### src/rtl/sdram_arb_pkg.sv
// Shared types and default widths for the SDRAM port arbiter.
package sdram_arb_pkg;

  // Arbiter FSM: IDLE searches for a requester, BUSY owns the SDRAM port.
  typedef enum logic {
    IDLE = 1'b0,
    BUSY = 1'b1
  } state_t;

  // Latched command of the granted requester.
  typedef enum logic {
    CMD_READ  = 1'b0,
    CMD_WRITE = 1'b1
  } cmd_t;

  localparam int DEF_ADDR_W = 23;
  localparam int DEF_DATA_W = 32;

endpackage

### src/rtl/rr_pick.sv
// Combinational round-robin search: first active index after i_last, wrapping
// modulo N (works for non-power-of-2 N).
module rr_pick #(
  parameter int N  = 4,
  parameter int IW = $clog2(N)
) (
  input  logic [N-1:0]  i_active,
  input  logic [IW-1:0] i_last,
  output logic          o_hit,
  output logic [IW-1:0] o_idx
);

  logic [IW-1:0] w_cand;

  // Walk candidates last+1 .. last+N; the first active one wins.
  always_comb begin
    o_hit  = 1'b0;
    o_idx  = '0;
    w_cand = '0;
    for (int i = 1; i <= N; i++) begin
      w_cand = IW'((int'(i_last) + i) % N);
      if (!o_hit && i_active[w_cand]) begin
        o_hit = 1'b1;
        o_idx = w_cand;
      end
    end
  end

endmodule

### src/rtl/sdram_port_arbiter.sv
// Round-robin arbiter sharing one SDRAM read/write/finished port among N_REQ
// requesters. One transaction in flight; the winner's command is latched and the
// finished pulse / read data are routed back to it only.
//
// Handshake: a requester raises req_read and/or req_write (write wins if both)
// and holds it with stable address/data until it sees its req_finished bit for
// one cycle; changes while granted are ignored because the command is latched.
// sdram_read/sdram_write stay high until sdram_finished is seen in BUSY.
//
// Optional macro ARB_TIMEOUT_EN: a BUSY watchdog that force-completes the
// transaction after TIMEOUT_CYCLES with zero read data and sets sticky
// timeout_err. Without it BUSY waits indefinitely and timeout_err is 0.
// The busy output is the FSM state view (1 = BUSY).
module sdram_port_arbiter
  import sdram_arb_pkg::*;
#(
  parameter int N_REQ          = 4,
  parameter int ADDR_W         = DEF_ADDR_W,
  parameter int DATA_W         = DEF_DATA_W,
  parameter int TIMEOUT_CYCLES = 1024
) (
  input  logic                           i_clk,
  input  logic                           i_rst,
  input  logic [N_REQ-1:0]               req_read,
  input  logic [N_REQ-1:0]               req_write,
  input  logic [N_REQ-1:0][ADDR_W-1:0]   req_addr,
  input  logic [N_REQ-1:0][DATA_W-1:0]   req_writedata,
  output logic [DATA_W-1:0]              req_readdata,
  output logic [N_REQ-1:0]               req_finished,
  output logic                           sdram_read,
  output logic                           sdram_write,
  output logic [ADDR_W-1:0]              sdram_addr,
  output logic [DATA_W-1:0]              sdram_writedata,
  input  logic [DATA_W-1:0]              sdram_readdata,
  input  logic                           sdram_finished,
  output logic [$clog2(N_REQ)-1:0]       grant_id,
  output logic                           busy,
  output logic                           timeout_err
);

  localparam int IW = $clog2(N_REQ);

  state_t            r_state;
  state_t            w_state_nxt;
  cmd_t              r_cmd;
  logic [IW-1:0]     r_last;
  logic [IW-1:0]     r_grant;
  logic [ADDR_W-1:0] r_addr;
  logic [DATA_W-1:0] r_wdata;

  logic [N_REQ-1:0]  w_active;
  logic              w_hit;
  logic [IW-1:0]     w_pick;
  logic              w_load;
  logic              w_done;
  logic              w_timeout_fire;

  assign w_active = req_read | req_write;

  rr_pick #(
    .N  (N_REQ),
    .IW (IW)
  ) u_rr_pick (
    .i_active (w_active),
    .i_last   (r_last),
    .o_hit    (w_hit),
    .o_idx    (w_pick)
  );

`ifdef ARB_TIMEOUT_EN
  localparam int TCW = $clog2(TIMEOUT_CYCLES + 1);

  logic [TCW-1:0] r_tcnt;
  logic           r_timeout;

  // Count BUSY cycles; cleared in IDLE so each grant starts from zero.
  always_ff @(posedge i_clk or posedge i_rst) begin
    if (i_rst) begin
      r_tcnt    <= '0;
      r_timeout <= 1'b0;
    end else begin
      if (r_state == IDLE) begin
        r_tcnt <= '0;
      end else if (!w_done) begin
        r_tcnt <= r_tcnt + 1'b1;
      end
      if (w_timeout_fire) begin
        r_timeout <= 1'b1;
      end
    end
  end

  // Fires on the TIMEOUT_CYCLES-th BUSY cycle if the SDRAM has not finished.
  assign w_timeout_fire = (r_state == BUSY) && !sdram_finished &&
                          (r_tcnt == TCW'(TIMEOUT_CYCLES - 1));
  assign timeout_err    = r_timeout;
  assign req_readdata   = w_timeout_fire ? '0 : sdram_readdata;
`else
  logic w_unused_timeout;

  assign w_unused_timeout = |TIMEOUT_CYCLES;
  assign w_timeout_fire   = 1'b0;
  assign timeout_err      = 1'b0;
  assign req_readdata     = sdram_readdata;
`endif

  // FSM state register.
  always_ff @(posedge i_clk or posedge i_rst) begin
    if (i_rst) begin
      r_state <= IDLE;
    end else begin
      r_state <= w_state_nxt;
    end
  end

  // Next state: grant on any active requester, release on SDRAM completion.
  always_comb begin
    w_state_nxt = r_state;
    w_load      = 1'b0;
    w_done      = 1'b0;
    case (r_state)
      IDLE: begin
        if (w_hit) begin
          w_load      = 1'b1;
          w_state_nxt = BUSY;
        end
      end
      BUSY: begin
        if (sdram_finished || w_timeout_fire) begin
          w_done      = 1'b1;
          w_state_nxt = IDLE;
        end
      end
    endcase
  end

  // Latch the winner's command, address and data; the pointer restarts at
  // N_REQ-1 so requester 0 is served first after reset.
  always_ff @(posedge i_clk or posedge i_rst) begin
    if (i_rst) begin
      r_last  <= IW'(N_REQ - 1);
      r_grant <= '0;
      r_addr  <= '0;
      r_wdata <= '0;
      r_cmd   <= CMD_READ;
    end else if (w_load) begin
      r_last  <= w_pick;
      r_grant <= w_pick;
      r_addr  <= req_addr[w_pick];
      r_wdata <= req_writedata[w_pick];
      r_cmd   <= req_write[w_pick] ? CMD_WRITE : CMD_READ;
    end
  end

  assign busy            = (r_state == BUSY);
  assign sdram_read      = busy && (r_cmd == CMD_READ);
  assign sdram_write     = busy && (r_cmd == CMD_WRITE);
  assign sdram_addr      = r_addr;
  assign sdram_writedata = r_wdata;
  assign grant_id        = r_grant;
  assign req_finished    = w_done ? (N_REQ'(1) << r_grant) : '0;

endmodule
### config.mk
export PLATFORM = ihp-sg13g2
export DESIGN_NAME = sdram_port_arbiter
export DESIGN_NICKNAME = d
export VERILOG_FILES = /design/src/rtl/sdram_arb_pkg.sv /design/src/rtl/rr_pick.sv /design/src/rtl/sdram_port_arbiter.sv
export SDC_FILE = /design/constraint.sdc
export NUM_CORES = 1
export LEC_CHECK = 0
export BUFFER_PORTS_ARGS = -buffer_cell sg13g2_buf_2
export CELL_PAD_IN_SITES_DETAIL_PLACEMENT = 0
export CELL_PAD_IN_SITES_GLOBAL_PLACEMENT = 2
export CORE_MARGIN = 24
export CORE_UTILIZATION = 26
export DETAILED_ROUTE_END_ITERATION = 10
export PLACE_DENSITY_LB_ADDON = 0.1
export SETUP_SLACK_MARGIN = 0.02
export SLEW_MARGIN = 0
export SYNTH_ARGS = -nofsm -noshare
export SYNTH_HDL_FRONTEND = slang
export SYNTH_SLANG_ARGS = --single-unit
### constraint.sdc
create_clock -name i_clk -period 2.9 [get_ports i_clk]
set_clock_uncertainty 0.1 [all_clocks]
set_input_delay 0 -clock i_clk [delete_from_list [all_inputs] [get_ports i_clk]]
set_output_delay 0 -clock i_clk [all_outputs]
set_load 0.03 [all_outputs]
==> metrics.log <==
INFO  metric outcome = complete, but fails checks
INFO  metric violations_in_the_final_reports = max-fanout violations
INFO  metric synth.distinct_cells = 25
INFO  metric worst-endpoint-arrival = 2750 ps
INFO  metric critical_path_required = 2970 ps
INFO  metric grt_max_degree = 17
INFO  metric design_power_total = 6900 uW
INFO  metric design.final.nets = 1,347
INFO  metric criticalPathCategory = input port to register
INFO  metric rr_startpoint = r_last[0]$_DFFE_PP1P_
INFO  metric root_buffer = sg13g2_buf_8
INFO  metric num_antenna_cells = 0
INFO  metric drv_fanout = 1
INFO  metric drt.antenna.violating_nets = 0
INFO  metric hold_path_class = input port to register
INFO  metric drt-vias-per-instance = 5.359
INFO  metric cts_htree_levels = 4
INFO  metric setup_tns = 0 ps
INFO  metric rsz0062_at_grt = no
INFO  metric post_synth.cell_area_avg = 13.97 um^2
INFO  metric mappedNetlistArea = 0.008021 mm^2
INFO  metric ios = 360
INFO  metric tightestPinTransition = 487.9 ps
INFO  metric min_delay_worst_endpoint = busy$_DFF_PP0_
INFO  metric io_buffers = 294
INFO  metric cp-end-kind = register
INFO  metric setup.worst_path.start_class = input port
INFO  metric setup_bufs_post_cts = 0
INFO  metric synth_top_cells_by_area = sg13g2_dfrbpq_1 (37%), sg13g2_mux2_1 (12%), sg13g2_a221oi_1 (11%), sg13g2_inv_1 (7.7%), sg13g2_a22oi_1 (7.4%)
INFO  metric global_route.overflow_total = 0
INFO  metric synth.net_count = 837
INFO  metric antenna_found_initial = 0
INFO  metric route.layer.metal2.wl = 18,160 um
INFO  metric path_common_cell = sg13g2_buf_1
INFO  metric hold_viol_final = 0
INFO  metric metal3_wire_len = 16,350 um
INFO  metric drt-total-wl = 35,060 um
INFO  metric critical-path-slowest-cell = sg13g2_dlygate4sd3_1
INFO  metric finalCriticalPeriod = 2682 ps
INFO  metric relSlewSlack = 0.8054
INFO  metric coreArea = 0.02980 mm^2
INFO  metric route.vias.total = 5,815
INFO  metric synth_warnings = 1
INFO  metric dp_hpwl = 26,060 um
INFO  metric critical_path_peak_fanout = 8
INFO  metric vdd_ir_drop_max = 4.193 mV
INFO  metric tritoncts = done
INFO  metric placed_area = 0.01055 mm^2
INFO  metric max_freq = 372.9 MHz
INFO  metric path_clk_slew = 30 ps
INFO  metric power_per_cell_area = 472.0 mW/mm^2
INFO  metric critical_path.max_stage_delay = 410 ps
INFO  metric r2r.worst_path.cells = 9
INFO  metric critical_path_buf_inv_count = 8
INFO  metric die_x = 223.6 um
INFO  metric reg2reg_slack = 300 ps
INFO  metric synthCells = 574
INFO  metric grt_usage = 0.08524
INFO  metric post-route-cell-area = 0.01462 mm^2
INFO  metric worstHoldStart = req_read[2]
INFO  metric placement_rows = 45
INFO  metric dieArea = 0.05002 mm^2
INFO  metric finalSetupViolations = 0
INFO  metric die_y = 223.6 um
INFO  metric nFillCells = 1,809
INFO  metric nWellTaps = 0
INFO  metric cell_taking_the_most_area_after_synthesis = sg13g2_dfrbpq_1
INFO  metric post-route-period-util = 0.9247
INFO  metric power_leakage = 1.075 uW
INFO  metric drc_errors = 0
INFO  metric worstHoldPathCells = 4
INFO  metric timing.critical_path.depth = 13
INFO  metric yosysSeqAreaShare = 0.3726
INFO  metric worstSkewPairLatency = 290 ps
INFO  metric place.gp.congestion = 0.5933
INFO  metric drt-pass1-iter-count = 4
INFO  metric routed_wire_length_per_instance = 32.31 um
INFO  metric grt_pass1_wl = 48,010 um
INFO  metric r2r_end = sdram_addr[2]$_DFFE_PP0P_
INFO  metric ctsLongestPathBuffers = 2
INFO  metric post_route_cells_drive_above_1_share = 0.2885
INFO  metric grt_pass1_vias = 6,298
INFO  metric tritoncts_num_sinks = 61
INFO  metric timing.max_cap.violations = 0
INFO  metric final_core_utilization = 0.4905
INFO  metric route.metal4.wl = 549 um
INFO  metric ordered_list_of_cells_on_the_worst_path = dlygate4sd3_1, buf_2, or2_1, o21ai_1, buf_1, buf_1, buf_1, buf_1, and2_1, a22oi_1, dlygate4sd3_1, a221oi_1, dlygate4sd3_1
INFO  metric floorplan.initialDensity = 0.2692
INFO  metric numCtsBuffers = 17
INFO  metric layout-area-overhead-vs-synth = 82.24%
INFO  metric synth.ff_latch_count = 61
INFO  metric critPathTopFamily = buffers and inverters
INFO  metric detail_route.iter0.violations = 328
INFO  metric synth_largest_type_area_fraction = 0.3726
INFO  metric timing_max_transition_violations_final = 0
==> cell type report <==
type / instances / area (um^2) / share of cell area
clock buffer: 17 / 749.3 / 0.05126
clock inverter: 3 / 16.33 / 0.001117
inverter: 114 / 620.5 / 0.04245
multi-input combinational: 319 / 3732 / 0.2553
sequential: 61 / 2988 / 0.2044
tie: 1 / 7.258 / 0.0004965
timing repair buffer: 570 / 6505 / 0.4450
==> report_power, final <==
part | total [uW] | internal, uW | switching [uW]
Sequential | 1880 | 1730 | 146
Combinational | 3870 | 2170 | 1710
Clock | 1150 | 826 | 321
==> metrics by stage <==
stage          setup slack [ps]  hold slack [ps]  instances
2_1_floorplan              1522           -26.18        574
3_3_place_gp               1069           -99.88        863
3_5_place_dp              946.6           -99.88        863
4_1_cts                   212.7           -99.81       1060
5_1_grt                   25.59            109.8       1085
6_report                  218.5            93.03       1085
==> synth_stat cells (all sizes together) <==
library cell    n
or4             2
nand2b          1
mux2           55
and3            1
nand2           1
nor3            3
buf            79
dfrbpq         61
tielo           1
nand3b          1
a21oi           3
nor2           63
nand3           2
a22oi          55
inv           114
a221oi         59
nor4            3
or2             3
a21o            2
o21ai           8
and2           57
==> registers in the layout (all words and copies together) (netlist names) <==
register,count
grant_id,2
sdram_writedata,32
busy,1
sdram_addr,23
r_cmd,1
r_last,2
==> cell usage in the layout, fill, tap and decap left out, types with 2 or more instances in the layout <==
| cell | count |
|---|---|
| sg13g2_mux2_1 | 55 |
| sg13g2_buf_1 | 73 |
| sg13g2_buf_16 | 16 |
| sg13g2_buf_2 | 295 |
| sg13g2_or2_1 | 3 |
| sg13g2_a22oi_1 | 55 |
| sg13g2_a21o_1 | 2 |
| sg13g2_inv_1 | 117 |
| sg13g2_a21oi_1 | 3 |
| sg13g2_and2_1 | 57 |
| sg13g2_nand3_1 | 2 |
| sg13g2_nor4_1 | 3 |
| sg13g2_o21ai_1 | 8 |
| sg13g2_nor2_1 | 62 |
| sg13g2_nor3_1 | 3 |
| sg13g2_or4_1 | 2 |
| sg13g2_dfrbpq_1 | 61 |
| sg13g2_a221oi_1 | 59 |
| sg13g2_dlygate4sd3_1 | 202 |
==> worst register-to-register path, stage by stage, from the launching register on <==
cell	delay, ps
sg13g2_dfrbpq_1	230
sg13g2_a221oi_1	120
sg13g2_o21ai_1	420
sg13g2_buf_2	260
sg13g2_buf_1	210
sg13g2_buf_1	140
sg13g2_a22oi_1	70
sg13g2_dlygate4sd3_1	400
sg13g2_a221oi_1	140
sg13g2_dlygate4sd3_1	390
==> what timing repair did <==
item	in CTS	in global routing
hold buffers	177	25
hold endpoints to repair	91	26
gates resized for setup	0	0
==> cell families (layout without fill, tap and decap cells) <==
kind of cell | Yosys count | count (layout) | synth area share
buffers and inverters | 193 | 704 | 0.1613
flip-flops | 61 | 61 | 0.3726
multiplexers | 55 | 55 | 0.1244
AO/OA/AOI/OAI | 127 | 127 | 0.1968
AND/OR/NAND/NOR | 137 | 137 | 0.1439
other | 1 | 1 | 0.0009050
==> how the worst max path moves through the flow <==
stage | startpoint | to | slack [ps]
2_1_floorplan | i_rst | busy$_DFF_PP0_ | 1520
3_3_place_gp | r_last[0]$_DFFE_PP1P_ | sdram_addr[2]$_DFFE_PP0P_ | 1070
3_5_place_dp | r_last[0]$_DFFE_PP1P_ | sdram_addr[2]$_DFFE_PP0P_ | 950
4_1_cts | r_last[0]$_DFFE_PP1P_ | sdram_addr[2]$_DFFE_PP0P_ | 210
5_1_grt | req_write[1] | sdram_writedata[30]$_DFFE_PP0P_ | 30
6_report | req_write[1] | sdram_writedata[2]$_DFFE_PP0P_ | 220
==> metal layers <==
metal   part of all wire  global-route usage
Metal2              0.52              0.2049
Metal5                 0                   0
Metal4             0.016            0.002238
Metal3              0.47              0.1406
Power figures use the tool's default switching activity.
